This design was run with a modified .lib file in place of the original IHP SG13G2 PDK's. Gate delays, capacitances and power were changed (see the excerpt below), so these are not the results of the original IHP SG13G2. The PDK's .lef, .gds and wire RC files are unchanged.

## config.mk

```make
export PLATFORM = ihp-sg13g2
export DESIGN_NAME = mem_port_bridge
export DESIGN_NICKNAME = d
export VERILOG_FILES = /design/src/rtl/mem_port_bridge.sv
export SDC_FILE = /design/constraint.sdc
export NUM_CORES = 1
export LEC_CHECK = 0
export ABC_AREA = 0
export BUFFER_PORTS_ARGS = -buffer_cell sg13g2_buf_2
export CAP_MARGIN = 5
export CORE_ASPECT_RATIO = 1.5
export CORE_MARGIN = 22
export CORE_UTILIZATION = 38
export DETAILED_ROUTE_END_ITERATION = 10
export HOLD_SLACK_MARGIN = 0.05
export LIB_FILES = /design/modified/sg13g2_stdcell_typ_1p20V_25C.lib
export PLACE_DENSITY_LB_ADDON = 0.12
export SLEW_MARGIN = 20
export SYNTH_ARGS = -nofsm -noshare
export SYNTH_HDL_FRONTEND = slang
export SYNTH_SLANG_ARGS = --single-unit
```

## constraint.sdc

```tcl
create_clock -name clk -period 3.3 [get_ports clk]
set_clock_uncertainty 0.15 [all_clocks]
set_input_delay 0.33 -clock clk [delete_from_list [all_inputs] [get_ports clk]]
set_output_delay 0.33 -clock clk [all_outputs]
set_load 0.03 [all_outputs]
```

## src/rtl/mem_port_bridge.sv

```systemverilog
// mem_port_bridge: registered adapter between the multicycle RV32I datapath/control pair and a
// variable-latency physical memory port. One CPU load/store is captured, issued on pmem, and
// completed with a single-cycle mem_resp pulse. At most one transaction is in flight.
//
// Configuration macro: MEM_BRIDGE_TIMEOUT_EN
//   defined   - ACCESS is abandoned after TIMEOUT_CYCLES cycles without pmem_resp; err_timeout
//               pulses with mem_resp and mem_rdata reads 0.
//   undefined - ACCESS waits indefinitely; err_timeout is tied 0.
//
// Ports:
//   clk, rst                     clock, asynchronous active-high reset
//   mem_read, mem_write          CPU request strobes, held until mem_resp
//   mem_address, mem_byte_sel    word address ([1:0] ignored) and byte offset
//   mem_size, mem_wdata          access size (00 b, 01 h, 10 w, 11 illegal), right-justified data
//   mem_resp, mem_rdata          completion pulse and raw read word
//   err_misalign, err_timeout    error flags, valid with mem_resp
//   pmem_read, pmem_write        memory strobes, held until pmem_resp
//   pmem_address, pmem_wdata     word-aligned address and lane-aligned store data
//   pmem_mbe                     byte enables
//   pmem_resp, pmem_rdata        memory completion and read data
`timescale 1ns / 1ps

module mem_port_bridge #(
    parameter int unsigned TIMEOUT_CYCLES = 255
) (
    input  logic        clk,
    input  logic        rst,
    input  logic        mem_read,
    input  logic        mem_write,
    input  logic [31:0] mem_address,
    input  logic [1:0]  mem_byte_sel,
    input  logic [1:0]  mem_size,
    input  logic [31:0] mem_wdata,
    output logic        mem_resp,
    output logic [31:0] mem_rdata,
    output logic        err_misalign,
    output logic        err_timeout,
    output logic        pmem_read,
    output logic        pmem_write,
    output logic [31:0] pmem_address,
    output logic [31:0] pmem_wdata,
    output logic [3:0]  pmem_mbe,
    input  logic        pmem_resp,
    input  logic [31:0] pmem_rdata
);

    typedef enum logic [1:0] {StIdle, StAccess, StDone} state_e;

    state_e      state_q, state_d;

    logic        req;
    logic        req_misalign;
    logic [3:0]  req_mbe;
    logic [31:0] req_wdata;
    logic        timeout_hit;

    logic [31:0] addr_q;
    logic [31:0] wdata_q;
    logic [3:0]  mbe_q;
    logic        is_write_q;
    logic        misalign_q;
    logic [31:0] rdata_q;

    logic        unused_addr_bits;
    assign unused_addr_bits = ^mem_address[1:0];

    assign req       = mem_read | mem_write;
    assign req_wdata = mem_wdata << {mem_byte_sel, 3'b000};

    // Byte enables and alignment check for the incoming request.
    always_comb begin
        req_mbe      = 4'b0000;
        req_misalign = 1'b0;
        unique case (mem_size)
            2'b00: req_mbe = 4'b0001 << mem_byte_sel;
            2'b01: begin
                req_mbe      = 4'b0011 << mem_byte_sel;
                req_misalign = (mem_byte_sel == 2'b11);
            end
            2'b10: begin
                req_mbe      = 4'b1111;
                req_misalign = (mem_byte_sel != 2'b00);
            end
            default: req_misalign = 1'b1;
        endcase
    end

`ifdef MEM_BRIDGE_TIMEOUT_EN
    localparam int unsigned CntW =
        ($clog2(TIMEOUT_CYCLES + 1) > 8) ? $clog2(TIMEOUT_CYCLES + 1) : 8;

    logic [CntW-1:0] cnt_q;
    logic            timeout_q;

    // Counter is zero on the first ACCESS cycle, so the strobe lasts exactly TIMEOUT_CYCLES.
    assign timeout_hit = (state_q == StAccess) && !pmem_resp &&
                         (cnt_q == CntW'(TIMEOUT_CYCLES - 1));

    always_ff @(posedge clk or posedge rst) begin
        if (rst) begin
            cnt_q <= '0;
        end else if (state_q != StAccess) begin
            cnt_q <= '0;
        end else begin
            cnt_q <= cnt_q + CntW'(1);
        end
    end

    always_ff @(posedge clk or posedge rst) begin
        if (rst) begin
            timeout_q <= 1'b0;
        end else if (state_q == StIdle && req) begin
            timeout_q <= 1'b0;
        end else if (timeout_hit) begin
            timeout_q <= 1'b1;
        end
    end

    assign err_timeout = (state_q == StDone) && timeout_q;
`else
    logic unused_timeout_cfg;
    assign unused_timeout_cfg = ^TIMEOUT_CYCLES;
    assign timeout_hit        = 1'b0;
    assign err_timeout        = 1'b0;
`endif

    // FSM state register
    always_ff @(posedge clk or posedge rst) begin
        if (rst) begin
            state_q <= StIdle;
        end else begin
            state_q <= state_d;
        end
    end

    // FSM next state
    always_comb begin
        state_d = state_q;
        unique case (state_q)
            StIdle: begin
                if (req) begin
                    state_d = req_misalign ? StDone : StAccess;
                end
            end
            StAccess: begin
                if (pmem_resp || timeout_hit) begin
                    state_d = StDone;
                end
            end
            StDone:  state_d = StIdle;
            default: state_d = StIdle;
        endcase
    end

    // Request capture and read-data return
    always_ff @(posedge clk or posedge rst) begin
        if (rst) begin
            addr_q     <= '0;
            wdata_q    <= '0;
            mbe_q      <= '0;
            is_write_q <= 1'b0;
            misalign_q <= 1'b0;
            rdata_q    <= '0;
        end else if (state_q == StIdle && req) begin
            addr_q     <= {mem_address[31:2], 2'b00};
            wdata_q    <= req_wdata;
            mbe_q      <= req_mbe;
            is_write_q <= mem_write;
            misalign_q <= req_misalign;
            if (req_misalign) begin
                rdata_q <= '0;
            end
        end else if (state_q == StAccess) begin
            if (pmem_resp) begin
                rdata_q <= pmem_rdata;
            end else if (timeout_hit) begin
                rdata_q <= '0;
            end
        end
    end

    // FSM outputs; strobes follow the state so an async reset drops them at once.
    always_comb begin
        mem_resp     = (state_q == StDone);
        err_misalign = (state_q == StDone) && misalign_q;
        pmem_read    = (state_q == StAccess) && !is_write_q;
        pmem_write   = (state_q == StAccess) && is_write_q;
        mem_rdata    = rdata_q;
        pmem_address = addr_q;
        pmem_wdata   = wdata_q;
        pmem_mbe     = mbe_q;
    end

endmodule
```

## ihp-sg13g2_excerpts/config.mk

```make
# Excerpt of ihp-sg13g2/config.mk
# A value set with ?= is a default, which the design's own settings replace.
export DONT_USE_CELLS += \
sg13g2_lgcp_1 \
sg13g2_sighold \
sg13g2_slgcp_1 \
sg13g2_dfrbp_2
export IO_PLACER_V ?= Metal2
export IO_PLACER_H ?= Metal3
export MIN_ROUTING_LAYER    ?= Metal2
export MAX_ROUTING_LAYER    ?= Metal5
```

## ihp-sg13g2_excerpts/tech.lef

```lef
# Excerpt of ihp-sg13g2/lef/sg13g2_tech.lef
LAYER Metal2
  TYPE ROUTING ;
  DIRECTION VERTICAL ;
  PITCH 0.48 ;
  WIDTH 0.20 ;
END Metal2
LAYER Metal3
  TYPE ROUTING ;
  DIRECTION HORIZONTAL ;
  PITCH 0.42 ;
  WIDTH 0.20 ;
END Metal3
LAYER Metal4
  TYPE ROUTING ;
  DIRECTION VERTICAL ;
  PITCH 0.48 ;
  WIDTH 0.20 ;
END Metal4
LAYER Metal5
  TYPE ROUTING ;
  DIRECTION HORIZONTAL ;
  PITCH 0.42 ;
  WIDTH 0.20 ;
END Metal5
# Excerpt of ihp-sg13g2/lef/sg13g2_stdcell.lef
SITE CoreSite
  CLASS CORE ;
  SIZE 0.48 BY 3.78 ;
END CoreSite
```

## ihp-sg13g2_excerpts/setRC.tcl

```tcl
# Excerpt of ihp-sg13g2/setRC.tcl
# Resistance in kohm and capacitance in pF, per um of wire. Final timing uses extracted values instead.
set_layer_rc -layer Metal2 -resistance 2.53519E-03 -capacitance 1.69121E-04
set_layer_rc -layer Metal3 -resistance 1.54329E-03 -capacitance 1.82832E-04
set_layer_rc -layer Metal4 -resistance 6.31424E-04 -capacitance 1.66454E-04
set_layer_rc -layer Metal5 -resistance 6.84051E-04 -capacitance 8.57431E-05
set_wire_rc -signal -resistance 2.07259E-03 -capacitance 1.73072E-04
set_wire_rc -clock -resistance 2.48603E-03 -capacitance 1.44812E-04
```

## ihp-sg13g2_excerpts/modified/cells.lib

```liberty
/* Modified .lib (not the original IHP SG13G2 values) */
/* An excerpt, not the whole library; the values are the modified ones that the flow read. It holds,
   for a selection of cell families, the type with the most instances after synthesis (run 1). Some
   cells of the worst setup path after synthesis (run 1) are included. Delay tables are given for
   some arcs of that path, cut to the rows and columns near its slews and loads. Where several
   tables fit an arc's edges, the slowest sets its delay; tables that set no delay on this path are
   left out. The other tables are samples, cut to their first index points. Everything else is left
   out. */
/* /design/modified/sg13g2_stdcell_typ_1p20V_25C.lib (modified) */
library (sg13g2_stdcell_typ_1p20V_25C) {
  delay_model : table_lookup;
  capacitive_load_unit (1,pf);
  leakage_power_unit : "1pW";
  time_unit : "1ns";
  voltage_unit : "1V";
  nom_voltage : 1.2;
  power_lut_template (POWER_7x7ds1) {
    variable_1 : input_transition_time;
    variable_2 : total_output_net_capacitance;
  }
  lu_table_template (TIMING_DELAY_7x7ds1) {
    variable_1 : input_net_transition;
    variable_2 : total_output_net_capacitance;
  }
  power_lut_template (passive_POWER_7x1ds1) {
    variable_1 : input_transition_time;
  }
  cell (sg13g2_a221oi_1) {
    area : 14.5152;
    cell_leakage_power : 132.599;
    pin (Y) {
      direction : "output";
      function : "!((A1*A2)+(B1*B2)+C1)";
      max_capacitance : 0.3;
      timing () {
        related_pin : "A1";
        timing_sense : negative_unate;
        timing_type : combinational;
        cell_rise (TIMING_DELAY_7x7ds1) {
          index_1 ("0.0186, 0.0966, 0.174");
          index_2 ("0.001, 0.0234, 0.039");
          values ( \
            "0.105722, 0.304277, 0.440472", \
            "0.133786, 0.334422, 0.470956", \
            "0.153263, 0.357145, 0.493969" \
          );
        }
      }
      internal_power () {
        related_pin : "C1";
        rise_power (POWER_7x7ds1) {
          index_1 ("0.0186, 0.0966");
          index_2 ("0.001, 0.0234, 0.039");
          values ( \
            "0.00565316, 0.00612715, 0.00612873", \
            "0.00543582, 0.00576463, 0.00581709" \
          );
        }
      }
    }
    pin (A1) {
      direction : "input";
      capacitance : 0.00290722;
    }
    pin (A2) {
      direction : "input";
      capacitance : 0.00294242;
    }
    pin (B1) {
      direction : "input";
      capacitance : 0.00286604;
    }
    pin (B2) {
      direction : "input";
      capacitance : 0.00296018;
    }
    pin (C1) {
      direction : "input";
      capacitance : 0.00279878;
    }
  }
  cell (sg13g2_and2_1) {
    area : 9.072;
    cell_leakage_power : 78.4377;
    pin (X) {
      direction : "output";
      function : "(A*B)";
      max_capacitance : 0.3;
      timing () {
        related_pin : "A";
        timing_sense : positive_unate;
        timing_type : combinational;
        cell_rise (TIMING_DELAY_7x7ds1) {
          index_1 ("0.0186, 0.0966, 0.174");
          index_2 ("0.001, 0.0234, 0.039");
          values ( \
            "0.0510491, 0.104013, 0.137664", \
            "0.0758351, 0.129549, 0.163141", \
            "0.0921005, 0.14645, 0.180217" \
          );
        }
      }
    }
    pin (A) {
      direction : "input";
      capacitance : 0.00221203;
    }
    pin (B) {
      direction : "input";
      capacitance : 0.00220642;
    }
  }
  cell (sg13g2_buf_1) {
    area : 7.2576;
    cell_leakage_power : 56.2617;
    pin (X) {
      direction : "output";
      function : "A";
      max_capacitance : 0.3;
    }
    pin (A) {
      direction : "input";
      capacitance : 0.00167491;
    }
  }
  cell (sg13g2_buf_16) {
    area : 45.36;
    pin (X) {
      direction : "output";
      function : "A";
      max_capacitance : 4.8;
      timing () {
        related_pin : "A";
        timing_sense : positive_unate;
        timing_type : combinational;
        cell_rise (TIMING_DELAY_7x7ds1) {
          index_1 ("0.0186, 0.0966, 0.174");
          index_2 ("0.001, 0.3744");
          values ( \
            "0.0486936, 0.11305", \
            "0.0814407, 0.146835", \
            "0.102683, 0.169831" \
          );
        }
      }
    }
    pin (A) {
      direction : "input";
      capacitance : 0.0126169;
    }
  }
  cell (sg13g2_dfrbpq_1) {
    area : 48.9888;
    cell_leakage_power : 357.361;
    pin (Q) {
      direction : "output";
      function : "IQ";
      max_capacitance : 0.3;
      timing () {
        related_pin : "CLK";
        timing_sense : non_unate;
        timing_type : rising_edge;
        cell_rise (TIMING_DELAY_7x7ds1) {
          index_1 ("0.0186, 0.0966, 0.174");
          index_2 ("0.001, 0.0234");
          values ( \
            "0.137555, 0.194969", \
            "0.170617, 0.228538", \
            "0.193206, 0.25102" \
          );
        }
      }
    }
    pin (CLK) {
      direction : "input";
      capacitance : 0.00271429;
      internal_power () {
        rise_power (passive_POWER_7x1ds1) {
          index_1 ("0.0186, 0.0966, 0.174");
          values ( \
            "0.0113782, 0.0109803, 0.0110075" \
          );
        }
      }
    }
    pin (D) {
      direction : "input";
      capacitance : 0.00139123;
    }
    pin (RESET_B) {
      direction : "input";
      capacitance : 0.00498493;
    }
    ff (IQ,IQN) {
      clear : "RESET_B'";
      clocked_on : "CLK";
      next_state : "D";
    }
  }
  cell (sg13g2_inv_1) {
    area : 5.4432;
    cell_leakage_power : 28.3514;
    pin (Y) {
      direction : "output";
      function : "!(A)";
      max_capacitance : 0.3;
      timing () {
        related_pin : "A";
        timing_sense : negative_unate;
        timing_type : combinational;
        cell_rise (TIMING_DELAY_7x7ds1) {
          index_1 ("0.0186, 0.0966");
          index_2 ("0.001, 0.0234");
          values ( \
            "0.0238551, 0.0984804", \
            "0.0462067, 0.14776" \
          );
        }
      }
    }
    pin (A) {
      direction : "input";
      capacitance : 0.00212191;
    }
  }
  cell (sg13g2_mux2_1) {
    area : 18.144;
    cell_leakage_power : 100.999;
    pin (X) {
      direction : "output";
      function : "(!S*A0)+(S*A1)";
      max_capacitance : 0.3;
      timing () {
        related_pin : "A0";
        timing_sense : positive_unate;
        timing_type : combinational;
        cell_fall (TIMING_DELAY_7x7ds1) {
          index_1 ("0.0186, 0.0966");
          index_2 ("0.001, 0.0234, 0.039");
          values ( \
            "0.115651, 0.204223, 0.248821", \
            "0.153252, 0.243122, 0.287942" \
          );
        }
      }
      timing () {
        related_pin : "A1";
        timing_sense : positive_unate;
        timing_type : combinational;
        cell_fall (TIMING_DELAY_7x7ds1) {
          index_1 ("0.0186, 0.0966");
          index_2 ("0.001, 0.0234");
          values ( \
            "0.115422, 0.204404", \
            "0.153123, 0.24328" \
          );
        }
      }
      timing () {
        related_pin : "S";
        timing_sense : negative_unate;
        timing_type : combinational;
        when : "(A0 * !A1)";
        cell_fall (TIMING_DELAY_7x7ds1) {
          index_1 ("0.0186, 0.0966, 0.174");
          index_2 ("0.001, 0.0234, 0.039");
          values ( \
            "0.164942, 0.243574, 0.286565", \
            "0.20467, 0.283216, 0.326353", \
            "0.229987, 0.308392, 0.351706" \
          );
        }
      }
      internal_power () {
        related_pin : "S";
        rise_power (POWER_7x7ds1) {
          index_1 ("0.0186, 0.0966, 0.174");
          index_2 ("0.001, 0.0234, 0.039");
          values ( \
            "0.0136152, 0.0141861, 0.0142273", \
            "0.0134781, 0.0140201, 0.0141077", \
            "0.0134313, 0.0138671, 0.0139595" \
          );
        }
      }
    }
    pin (A0) {
      direction : "input";
      capacitance : 0.00239127;
    }
    pin (A1) {
      direction : "input";
      capacitance : 0.00248076;
    }
    pin (S) {
      direction : "input";
      capacitance : 0.00434327;
    }
  }
  cell (sg13g2_nand2b_1) {
    area : 9.072;
    cell_leakage_power : 87.4602;
    pin (Y) {
      direction : "output";
      function : "!(!A_N*B)";
      max_capacitance : 0.3;
      timing () {
        related_pin : "A_N";
        timing_sense : positive_unate;
        timing_type : combinational;
        cell_rise (TIMING_DELAY_7x7ds1) {
          index_1 ("0.0186, 0.0966");
          index_2 ("0.001, 0.0234");
          values ( \
            "0.0380256, 0.085821", \
            "0.062372, 0.110584" \
          );
        }
      }
    }
    pin (A_N) {
      direction : "input";
      capacitance : 0.00235429;
    }
    pin (B) {
      direction : "input";
      capacitance : 0.00317664;
    }
  }
  cell (sg13g2_nor2_1) {
    area : 7.2576;
    cell_leakage_power : 72.1434;
    pin (Y) {
      direction : "output";
      function : "!(A+B)";
      max_capacitance : 0.3;
      timing () {
        related_pin : "A";
        timing_sense : negative_unate;
        timing_type : combinational;
        cell_rise (TIMING_DELAY_7x7ds1) {
          index_1 ("0.0186, 0.0966");
          index_2 ("0.001, 0.0234");
          values ( \
            "0.0385921, 0.159084", \
            "0.0603618, 0.187717" \
          );
        }
      }
    }
    pin (A) {
      direction : "input";
      capacitance : 0.00243254;
    }
    pin (B) {
      direction : "input";
      capacitance : 0.00233525;
    }
  }
  cell (sg13g2_o21ai_1) {
    area : 9.072;
    cell_leakage_power : 97.5128;
    pin (Y) {
      direction : "output";
      function : "!((A1+A2)*B1)";
      max_capacitance : 0.3;
      timing () {
        related_pin : "A1";
        timing_sense : negative_unate;
        timing_type : combinational;
        cell_rise (TIMING_DELAY_7x7ds1) {
          index_1 ("0.0186, 0.0966");
          index_2 ("0.001, 0.0234, 0.039");
          values ( \
            "0.0688467, 0.230336, 0.340914", \
            "0.0982087, 0.263713, 0.374582" \
          );
        }
      }
    }
    pin (A1) {
      direction : "input";
      capacitance : 0.00252866;
    }
    pin (A2) {
      direction : "input";
      capacitance : 0.00250545;
    }
    pin (B1) {
      direction : "input";
      capacitance : 0.00240722;
    }
  }
  cell (sg13g2_or2_1) {
    area : 9.072;
    cell_leakage_power : 59.7454;
    pin (X) {
      direction : "output";
      function : "(A+B)";
      max_capacitance : 0.3;
      timing () {
        related_pin : "A";
        timing_sense : positive_unate;
        timing_type : combinational;
        cell_rise (TIMING_DELAY_7x7ds1) {
          index_1 ("0.0186, 0.0966, 0.174");
          index_2 ("0.001, 0.0234, 0.039");
          values ( \
            "0.060876, 0.132128, 0.179036", \
            "0.101013, 0.17283, 0.219795", \
            "0.126897, 0.199653, 0.246574" \
          );
        }
      }
    }
    pin (A) {
      direction : "input";
      capacitance : 0.002765;
    }
    pin (B) {
      direction : "input";
      capacitance : 0.00257277;
    }
  }
  cell (sg13g2_tielo) {
    area : 7.2576;
    cell_leakage_power : 45.6999;
    pin (L_LO) {
      direction : "output";
      function : "0";
    }
  }
}
```

# results with the modified .lib
Word level (Yosys, flattened, before mapping)
Cells that the tools add are included.
{ "totals": {"elab_cells": 41, "in_bits": 105, "register_bits": 102, "output_inout_bits": 105} }
{ "classes": {"n_bitwise": 1, "shift": 3, "reduce_logical": 12, "mux": 10, "n_eq_ne": 8} }
{ "ops": {"columns": ["cell", "n"], "rows": [
  ["32-bit two-way mux", 4],
  ["32-bit by 5-bit left shift with 32-bit output", 1],
  ["4-bit one-hot mux with 3 select lines", 1],
  ["2-bit == test, second input constant", 3],
  ["2-bit two-way mux", 3],
  ["2-bit inequality test, second input constant", 3],
  ["2-bit nonzero test", 3],
  ["2-bit by 1-bit == test with 1-bit output, second input constant", 2],
  ["1-bit logical AND", 4],
  ["2-bit logical NOT", 2],
  ["2-bit one-hot mux with 2 select lines", 1],
  ["1-bit by 2-bit left shift with 4-bit output, first input constant", 1],
  ["2-bit by 2-bit left shift with 4-bit output, first input constant", 1],
  ["1-bit one-hot mux with 3 select lines", 1],
  ["3-bit AND reduction", 1],
  ["2-bit AND reduction", 1],
  ["1-bit logical NOT", 1],
  ["1-bit OR", 1]
]} }

Depth between registers and ports, before layout
Gate-level depths: netlist (run 1).
{ "depth": {"word_depth": 5, "depth_mapped": 7} }

Worst setup path before layout (run 1)
No wires, ideal clock.
{ "synth_path": {"path_type": "input -> register", "from": "input mem_byte_sel[1]", "to": "register wdata_q[24], in the netlist pmem_wdata[24]", "n_path_buf": 2, "cell_stages": 5, "setup_time_ns": 0.109, "t_arrival_ns": 0.877, "setup_slack_ns": 2.163, "cell_sequence": "buf_16 > buf_16 > mux2_1 > mux2_1 > mux2_1"} }
{ "synth_via": {"elab_chain_len": 1} }
{ "synth_rtl": {"columns": ["element", "line_no", "text"], "rows": [
  ["start, declared", "31", "input logic [1:0] mem_byte_sel,"],
  ["32-bit by 5-bit left shift with 32-bit output", "68", "assign req_wdata = mem_wdata << {mem_byte_sel, 3'b000};"],
  ["end signal, assigned", "166", "wdata_q <= req_wdata;"],
  ["end, declared", "58", "logic [31:0] wdata_q;"]
]} }
Every way passes these cells.
A chain may end at the register's enable or synchronous reset.

Worst setup path after layout (run 1)
{ "layout_path": {"from": "register state_q[0]", "to": "register addr_q[29], in the netlist pmem_address[29]"} }
{ "layout_via": {"elab_chain_len": 2} }
{ "layout_rtl": {"columns": ["element", "line_no", "text"], "rows": [
  ["start, declared", "49", "state_e state_q, state_d;"],
  ["start signal, assigned", "130", "state_q <= StIdle;"],
  ["start signal, assigned", "132", "state_q <= state_d;"],
  ["2-bit logical NOT", "164", "end else if (state_q == StIdle && req) begin"],
  ["1-bit logical AND", "164", null],
  ["end signal, assigned", "165", "addr_q <= {mem_address[31:2], 2'b00};"],
  ["end, declared", "57", "logic [31:0] addr_q;"]
]} }
Every way passes these cells.

The excerpt's cells in the synthesized netlist (run 1)
{ "synth_cell_usage": {"columns": ["cell_type", "n", "total_area_um2"], "rows": [
  ["dfrbpq_1", 102, 4996.9],
  ["mux2_1", 71, 1288.2],
  ["inv_1", 46, 250.4],
  ["nor2_1", 35, 254.0],
  ["a221oi_1", 32, 464.5],
  ["o21ai_1", 31, 281.2],
  ["buf_1", 15, 108.9],
  ["nand2b_1", 10, 90.7],
  ["buf_16", 5, 226.8],
  ["and2_1", 4, 36.3],
  ["or2_1", 2, 18.1],
  ["tielo", 1, 7.3],
  ["other types (16)", 80, 939.5],
  ["all cells", 434, 8962.8]
]} }

Slew, load and delay along the worst setup path after synthesis (run 1)
No wires, ideal clock.
{ "synth_path_start": {"path_type": "input -> register", "input_arrival_ns": 0.3300} }
{ "synth_path_arcs": {"columns": ["cell_type", "arc", "edges", "input_transition_ns", "fanout", "output_load_pF", "cell_delay_ns"], "rows": [
  ["buf_16", "A->X", "rise->rise", 0.0000, 6, 0.0355, 0.0468],
  ["buf_16", "A->X", "rise->rise", 0.0191, 10, 0.0421, 0.0560],
  ["mux2_1", "S->X", "rise->fall", 0.0213, 2, 0.0052, 0.1810],
  ["mux2_1", "A0->X", "fall->fall", 0.0488, 1, 0.0024, 0.1359],
  ["mux2_1", "A1->X", "fall->fall", 0.0407, 1, 0.0014, 0.1277]
]} }
{ "synth_path_end": {"t_arrival_ns": 0.8774, "required_time_ns": 3.0406, "setup_slack_ns": 2.1631} }

# results with the modified .lib
==> results of run 1 <==
report_power, final:
group	internal (mW)	total (mW)	switching, mW
Clock	1.08	1.42	0.338
Sequential	2.55	2.72	0.166
Combinational	0.988	2.05	1.06
tightest hold or removal path: cells and delay by family (launching register included):
family / cells / cell delay, ns
AOI/OAI and AO/OA: 2 / 0.08
DFF: 1 / 0.15
per-layer routing:
metal	share of wire (%)	track usage, %	vias up
Metal1	-	-	2066
Metal2	48	17.4	1798
Metal3	51	13.1	37
Metal4	0.87	0	0
Metal5	0	0	-
area by class of cell:
class,count,share of cell area (%)
inverters,47,2.29
repair buffers,262,19.9
flip-flops and latches,102,43.8
tie cells,3,0.191
clock buffers,27,7.84
multi-input cells,240,26.0
through the flow:
stage / area [sq um] / hold slack [ns] / power, mW / utilization, %
floorplan: 8980 / 0.141 / 4.15 / -
global placement: 10500 / 0.101 / 4.80 / 45.3
detailed placement: 10500 / 0.103 / 4.81 / 45.3
CTS: 11400 / 0.107 / 6.25 / 49.2
global route: 11400 / 0.102 / 6.45 / 49.2
finish: 11400 / 0.107 / 6.18 / 49.2
cells in the mapped netlist:
| cell type | number | area share [%] |
|---|---|---|
| a21o_1 | 3 | 0.43 |
| a21oi_1 | 13 | 1.3 |
| a221oi_1 | 32 | 5.2 |
| a22oi_1 | 9 | 1.1 |
| and2_1 | 4 | 0.40 |
| buf_1 | 15 | 1.2 |
| buf_16 | 5 | 2.5 |
| buf_2 | 10 | 1.0 |
| buf_4 | 3 | 0.49 |
| buf_8 | 11 | 2.9 |
| dfrbpq_1 | 102 | 56 |
| inv_1 | 46 | 2.8 |
| inv_4 | 1 | 0.12 |
| mux2_1 | 71 | 14 |
| nand2_1 | 10 | 0.81 |
| nand2b_1 | 10 | 1.0 |
| nand3_1 | 1 | 0.10 |
| nand3b_1 | 2 | 0.28 |
| nand4_1 | 8 | 0.97 |
| nor2_1 | 35 | 2.8 |
| nor2_2 | 1 | 0.12 |
| nor2b_1 | 4 | 0.40 |
| nor3_1 | 2 | 0.20 |
| nor4_1 | 1 | 0.12 |
| o21ai_1 | 31 | 3.1 |
| or2_1 | 2 | 0.20 |
| or2_2 | 1 | 0.12 |
| tielo | 1 | 0.081 |
worst max path at each step:
stage                          start               end  slack (ns)  depth (start not counted)
after global routing      state_q[0]  pmem_address[27]        1.64                          6
after detailed placement    mem_read  pmem_address[29]        1.57                          7
after CTS                 state_q[0]  pmem_address[27]        1.75                          6
final                     state_q[0]  pmem_address[29]        1.79                          6
after global placement      mem_read  pmem_address[26]        1.60                          7
after floorplan                  rst        is_write_q        0.69                          1
sequential cells by signal, summed over array words and instances, names as in the netlist:
signal	flops
mem_rdata	32
pmem_wdata	32
pmem_address	30
pmem_mbe	4
state_q	2
is_write_q	1
misalign_q	1
logic make-up (layout without fill, tap and decap cells):
family / Yosys count / count (layout)
flip-flops: 102 / 102
buffers and inverters: 91 / 336
AO/OA/AOI/OAI: 88 / 88
AND/OR/NAND/NOR: 81 / 81
multiplexers: 71 / 71
other: 1 / 3
==> results.tsv, run 1 <==
metric	value	unit
Buf/Inv on CP	3	
DRC	0	
max cap viols	0	
Metal3 wire len	11.2	mm
worst hold endpoint	pmem_wdata[23]	
violated checks	fanout limit	
Max clock buf depth	2	
CTS tree	done	
I/O Buffers	204	
Cells after Synth	434	
Die Span Y	232	um
total gr overflow	0	
clock insertion delay at the later pin of the skew report	0.22	ns
root buf cell	buf_8	
Core ar.	23200	sq um
Top delay family on crit path	buffers and inverters	
crit-path cells	nor2_1 > nand2_1 > buf_1 > buf_1 > buf_1 > mux2_1	
final WL	22.0	mm
status	complete, but fails checks	
clock slew at reported path FFs	0.02	ns
synth warn	1	
Crit Path Category	reg -> reg	
# fillers	1346	
flop-to-flop setup slack	1.79	ns
first-pass GRT wire length	32.3	mm
P_leak	611	nW
multiplexer share of the synthesized area	14.4	%
Initial Utilization	38.6	%
DRT Pass-1 Iters	4	
placed cell count	654	
achievable frequency	661	MHz
leading cell type in the layout, fill and taps excluded	buf_2	
max-fanout violation count	1	
# setup viols final	0	
Area growth, synth to finish	27.3	%
Worst-Margin Slew	0.345	ns
WL Metal2	10.6	mm
H-tree Lvls	4	
Worst path slowest cell	nand2_1	
vias in the first global route	4314	
Yosys reg bits	102	
hold path depth	2	
share of cells above drive strength 1	34.4	%
relative slew slack	86.3	%
Detail Placement HPWL	18.3	mm
largest net degree at the start of global routing	17	
P per Cell Area	542	nW/um^2
length of routed Metal4 wiring	191	um
Worst Hold Class	reg -> reg	
register area share after synthesis	55.8	%
Syn Std Cell Area	8960	sq um
library cells used by synthesis	28	
startpoint types	flip-flop	
initial antenna violation count	0	
min-delay src	pmem_wdata[23]	
die footprint	39300	sq um
CTS Buf Count	17	
Tcrit/Tclk final	45.9	%
Routed Antenna Nets	0	
endpoints failing hold	0	
CP arrival	1.48	ns
Required @ worst endpoint	3.26	ns
Slew Viols, Final	0	
Peak VDD IR	7.37	mV
Rows	49	
Routed WL per cell	32.2	um
clk sink count	102	
total negative slack	0	ns
First DRT Iteration DRCs	216	
RSZ-0062 raised after global routing	false	
Worst R2R Path Depth	6	
Finished Layout Cells	681	
post_cts resized	0	
Tapcells	0	
dpl ws	1.57	ns
Reg2Reg Launch Point	state_q[0]	
Compound-Gate Fraction of Synth Area	11.2	%
Placer Congestion	0.600	
Die Wd	169	um
hold_buf cts	0	
Seq. cell area	5000	sq um
via count of the routed design	3901	
worst-path fanout max	8	
fin crit period	1.51	ns
leading cell types in the layout, fill and taps excluded	buf_2 (204), dfrbpq_1 (102), mux2_1 (71), buf_1 (58), inv_1 (46)	
Crit path top cell by count	buf_1	
largest family of logic cells by synthesized area	multiplexers	
Avg Inst Size Synth	20.7	sq um
n_diodes	0	
Crit path largest cell delay	0.21	ns
Post-CTS Setup Bufs	0	
I/O pins	210	
post-synthesis xor/xnor area fraction	0	%
gr usage total	7.51	%
Crit Reg-Reg Endpoint	pmem_address[29]	
Worst Setup Slack, final	1.79	ns
Final nets	778	
CP Capture Type	flip-flop	
Simple-Gate Fraction of Synth Area	7.59	%
area of the multi-input gates	2970	sq um
Via density	5.73	
Power figures use the tool's default switching activity.
==> run 2, diff against run 1 <==
==> constraint.sdc (replaced) <==
create_clock -name clk -period 1.5 [get_ports clk]
set_clock_uncertainty 0.15 [all_clocks]
set_input_delay 0.15 -clock clk [delete_from_list [all_inputs] [get_ports clk]]
set_output_delay 0.15 -clock clk [all_outputs]
set_load 0.03 [all_outputs]
# results with the modified .lib
==> results.tsv, run 2 (same netlist as run 1, synthesis figures left out) <==
metric	value	unit	change
status	complete, but fails checks		
violated checks	fanout limit		
clock slew at reported path FFs	0.02	ns	about the same
Final nets	875		+12%
Crit Path Category	in -> reg		
max cap viols	0		unchanged
length of routed Metal4 wiring	241	um	+26%
via count of the routed design	4299		+10%
Clk pwr share	22.4	%	-0.5 points
P per Cell Area	1080	nW/um^2	+99%
# setup viols final	0		unchanged
DRC	0		unchanged
share of total power in sequential cells	43.2	%	-0.8 points
total gr overflow	0		unchanged
clock insertion delay at the later pin of the skew report	0.22	ns	about the same
Routed Antenna Nets	0		unchanged
Max clock buf depth	2		unchanged
Worst-Margin Slew	0.321	ns	-0.0236 ns
initial antenna violation count	0		unchanged
RSZ-0062 raised after global routing	false		
Tcrit/Tclk final	88.2	%	
share of cells above drive strength 1	30.3	%	-4.0 points
CP Capture Type	flip-flop		
DRT Pass-1 Iters	7		+3
switching power	3.52	mW	+120%
hold path depth	4		+2
Rows	49		unchanged
Metal3 wire len	11.3	mm	+1.1%
max-fanout violation count	1		unchanged
post_cts resized	0		unchanged
Slew Viols, Final	0		unchanged
worst-path fanout max	8		unchanged
Routed WL per cell	30.2	um	-6.3%
endpoints failing hold	0		unchanged
CTS tree	done		
P_leak	558	nW	-8.7%
H-tree Lvls	4		unchanged
first-pass GRT wire length	34.8	mm	+7.9%
worst hold endpoint	pmem_mbe[3]		
n_diodes	0		unchanged
Internal	10.4	mW	+120%
die footprint	39300	sq um	unchanged
achievable frequency	756	MHz	
Initial Utilization	38.6	%	unchanged
clk sink count	102		unchanged
Placer Congestion	0.600		+0.10%
I/O Buffers	204		unchanged
gr usage total	8.02	%	+0.51 points
Switching Share	25.3	%	about the same
total negative slack	0	ns	unchanged
Detail Placement HPWL	18.6	mm	+1.7%
Worst R2R Path Depth	4		-2
fin area	12900	sq um	+13%
leading cell type in the layout, fill and taps excluded	buf_2		
WL Metal2	12.0	mm	+13%
largest net degree at the start of global routing	17		unchanged
Die Span Y	232	um	unchanged
Peak VDD IR	20.9	mV	+180%
Via density	5.53		-3.5%
flop-to-flop setup slack	0.24	ns	-1.55 ns
First DRT Iteration DRCs	152		-30%
startpoint types	input port		
Placed Instance Area	10600	sq um	+1.1%
Crit Reg-Reg Endpoint	pmem_wdata[11]		
Tapcells	0		unchanged
Comb pwr share	34.4	%	+1.2 points
final WL	23.5	mm	+7.1%
root buf cell	buf_8		
Die Wd	169	um	unchanged
CTS Buf Count	17		unchanged
CP arrival	1.26	ns	-0.22 ns
Worst Hold Class	in -> reg		
fin crit period	1.32	ns	
Area growth, synth to finish	43.4	%	
leading cell types in the layout, fill and taps excluded	buf_2 (205), dfrbpq_1 (102), dlygate4sd3_1 (81), buf_1 (73), mux2_1 (71)		
I/O pins	210		unchanged
vias in the first global route	4662		+8.1%
Core ar.	23200	sq um	unchanged
relative slew slack	87.2	%	+0.94 points
Reg2Reg Launch Point	state_q[0]		
min-delay src	mem_read		
Required @ worst endpoint	1.44	ns	-1.82 ns
-- run 2: worst max-delay path by stage --
stage                    start  slack, ns        endpoint
2_1_floorplan              rst       0.02      is_write_q
3_3_place_gp        state_q[0]       0.25  pmem_wdata[11]
3_5_place_dp        state_q[0]       0.23  pmem_wdata[13]
4_1_cts              mem_write       0.19  pmem_wdata[19]
5_1_grt        mem_byte_sel[0]        0.1    mem_rdata[3]
6_report             mem_write       0.18    mem_rdata[3]
-- run 2: layer usage --
layer | vias to the layer above | share of wire [%] | GRT usage, %
Metal4 | 0 | 1.0 | 0
Metal1 | 2256 | - | -
Metal5 | - | 0 | 0
Metal3 | 41 | 48 | 13.7
Metal2 | 2002 | 51 | 18.9
-- run 2: worst max-delay path, stage by stage --
cell and delay (ns):
dlygate4sd3_1 0.31, buf_2 0.07, nor2_1 0.16, nor2_2 0.15, buf_1 0.13, buf_1 0.12
a221oi_1 0.16
-- run 2: layout make-up --
| class | instances | area, sq um |
|---|---|---|
| Inverter | 47 | 263 |
| Clock buffer | 27 | 894 |
| Tie cell | 3 | 21.8 |
| Multi-Input combinational cell | 240 | 2970 |
| Timing Repair Buffer | 359 | 3710 |
| Fill cell | 1230 | 10300 |
| Sequential cell | 102 | 5000 |
-- run 2: power groups by stage --
| stage | Combinational, mW | Sequential, mW | Clock, mW |
|---|---|---|---|
| floorplan | 2.01 | 7.10 | 0 |
| global placement | 4.59 | 6.01 | 0 |
| detailed placement | 4.63 | 6.02 | 0 |
| CTS | 4.81 | 6.00 | 3.16 |
| global route | 5.07 | 6.11 | 3.26 |
| finish | 4.78 | 5.99 | 3.11 |
-- run 2: metrics by stage --
stage          util [%]  hold WS, ns  total power [mW]  setup WS (ns)  cells
2_1_floorplan         -       0.0850              9.11         0.0217    436
3_3_place_gp       45.9        0.103              10.6          0.250    670
3_5_place_dp       45.9        0.102              10.6          0.232    670
4_1_cts            55.4       0.0598              14.0          0.192    778
5_1_grt            55.4       0.0775              14.4         0.0982    778
6_report           55.4       0.0783              13.9          0.177    778
-- run 2: repair_timing --
| item | CTS | global route |
|---|---|---|
| hold buffers | 81 | 0 |
| endpoints found under the hold margin | 82 | 0 |
| setup buffers | 0 | 0 |
==> run 3, diff against run 2 <==
--- a/config.mk
+++ b/config.mk
@@ -15,6 +15,7 @@
 export HOLD_SLACK_MARGIN = 0.05
 export LIB_FILES = /design/modified/sg13g2_stdcell_typ_1p20V_25C.lib
 export PLACE_DENSITY_LB_ADDON = 0.12
+export SETUP_SLACK_MARGIN = 0.4
 export SLEW_MARGIN = 20
 export SYNTH_ARGS = -nofsm -noshare
 export SYNTH_HDL_FRONTEND = slang
# results with the modified .lib
==> results.tsv, run 3 (same netlist as run 1, synthesis figures left out) <==
metric	value	unit	change
status	complete, but fails checks		
violated checks	fanout limit		
area of the multi-input gates	2970	sq um	+0.12%
startpoint types	input port		
fin area	13000	sq um	+0.96%
Tcrit/Tclk final	71.1	%	-17 points
Finished Layout Cells	786		+1.0%
endpoints failing hold	0		unchanged
clock insertion delay at the later pin of the skew report	0.22	ns	about the same
Final nets	883		+0.91%
P_leak	557	nW	-0.26%
DRT Pass-1 Iters	4		-3
Die Span Y	232	um	unchanged
Die Wd	169	um	unchanged
Routed WL per cell	30.0	um	-0.62%
n_diodes	0		unchanged
Peak VDD IR	17.8	mV	-15%
Crit path largest cell delay	0.32	ns	about the same
fin crit period	1.07	ns	-0.257 ns
gr usage total	8.04	%	+0.022 points
initial antenna violation count	0		unchanged
share of cells above drive strength 1	32.3	%	+2.0 points
Buf/Inv on CP	2		-2
leading cell types in the layout, fill and taps excluded	buf_2 (215), dfrbpq_1 (100), dlygate4sd3_1 (80), mux2_1 (71), buf_1 (67)		
Crit path top cell by count	mux2_1		
max cap viols	0		unchanged
Worst Setup Slack, final	0.434	ns	+0.257 ns
total negative slack	0	ns	unchanged
crit-path cells	dlygate4sd3_1 > buf_2 > mux2_1 > mux2_1 > mux2_1		
final WL	23.6	mm	+0.40%
top sig layer	Metal4		
largest net degree at the start of global routing	17		unchanged
root buf cell	buf_8		
achievable frequency	938	MHz	+24%
Crit Path Category	in -> reg		
Seq. cell area	5000	sq um	about the same
Worst Hold Class	in -> reg		
# setup viols final	0		unchanged
Placed Instance Area	10700	sq um	+0.22%
CP Capture Type	flip-flop		
CP arrival	1.03	ns	-0.23 ns
via count of the routed design	4344		+1.0%
clk sink count	102		unchanged
placed cell count	672		+0.30%
Placer Congestion	0.601		+0.18%
First DRT Iteration DRCs	198		+30%
Detail Placement HPWL	18.7	mm	+0.63%
Top delay family on crit path	multiplexers		
leading cell type in the layout, fill and taps excluded	buf_2		
max-fanout violation count	1		unchanged
# fillers	1199		-2.5%
vias in the first global route	4679		+0.36%
first-pass GRT wire length	34.8	mm	-0.23%
length of routed Metal4 wiring	371	um	+54%
RSZ-0062 raised after global routing	true		
Worst-Margin Slew	0.310	ns	-0.0110 ns
Initial Utilization	38.6	%	unchanged
relative slew slack	87.6	%	+0.44 points
die footprint	39300	sq um	unchanged
Slew Viols, Final	0		unchanged
Required @ worst endpoint	1.46	ns	+0.02 ns
H-tree Lvls	4		unchanged
Tapcells	0		unchanged
fin util	55.9	%	+0.53 points
clock slew at reported path FFs	0.02	ns	about the same
WHS	0.0768	ns	-0.00151 ns
Area growth, synth to finish	44.8	%	
DRC	0		unchanged
Rows	49		unchanged
Metal3 wire len	11.3	mm	-0.25%
Routed Antenna Nets	0		unchanged
total gr overflow	0		unchanged
Max clock buf depth	2		unchanged
dpl ws	0.186	ns	-0.0460 ns
CTS tree	done		
Pwr Total	14.0	mW	+0.94%
Core ar.	23200	sq um	unchanged
I/O Buffers	204		unchanged
CTS Buf Count	17		unchanged
worst-path fanout max	3		-5
WL Metal2	12.0	mm	about the same
I/O pins	210		unchanged
P per Cell Area	1080	nW/um^2	about the same
Worst path slowest cell	dlygate4sd3_1		
Via density	5.53		about the same
## run 3: layer usage
layer / up-vias / GRT usage (%)
Metal2: 2027 / 19.1
Metal3: 43 / 13.4
Metal5: - / 0
Metal4: 0 / 0.227
Metal1: 2274 / -
## run 3: repair_timing
item                       CTS  global route
hold buffers                80             0
pin swaps                    2             1
gates resized for setup      8            10
setup endpoints to repair   64            54
cloned                       0             0
setup buffers                4             3
hold endpoints to repair    84             0
## run 3: power breakdown
| part | internal (mW) | switching, mW | total [mW] |
|---|---|---|---|
| clock | 2.37 | 0.751 | 3.12 |
| sequential | 5.62 | 0.374 | 5.99 |
| combinational | 2.47 | 2.42 | 4.89 |
## run 3: worst paths after layout
check                          startpoint              to  slack [ns]  depth (start not counted)
min reg2reg                pmem_wdata[16]  pmem_wdata[16]        0.11                          2
max reg2reg                    state_q[0]  pmem_wdata[30]        0.47                          5
max in group asynchronous             rst      misalign_q        0.46                          5
max                          mem_wdata[6]  pmem_wdata[30]        0.43                          5
min                         mem_wdata[13]  pmem_wdata[21]        0.08                          3
min in group asynchronous             rst   mem_rdata[12]        0.33                          3
## run 3: cell type report
type                            count  share of cell area, %
Inverter                           47                   2.05
Multi-Input combinational cell    240                   22.9
Tie cell                            3                  0.168
Sequential cell                   102                   38.5
Timing Repair Buffer              367                   29.5
Clock buffer                       27                   6.89
## run 3: tightest hold or removal path, cell delays in order
cell and delay (ns):
buf_2 0.06, a22oi_1 0.12, o21ai_1 0.08
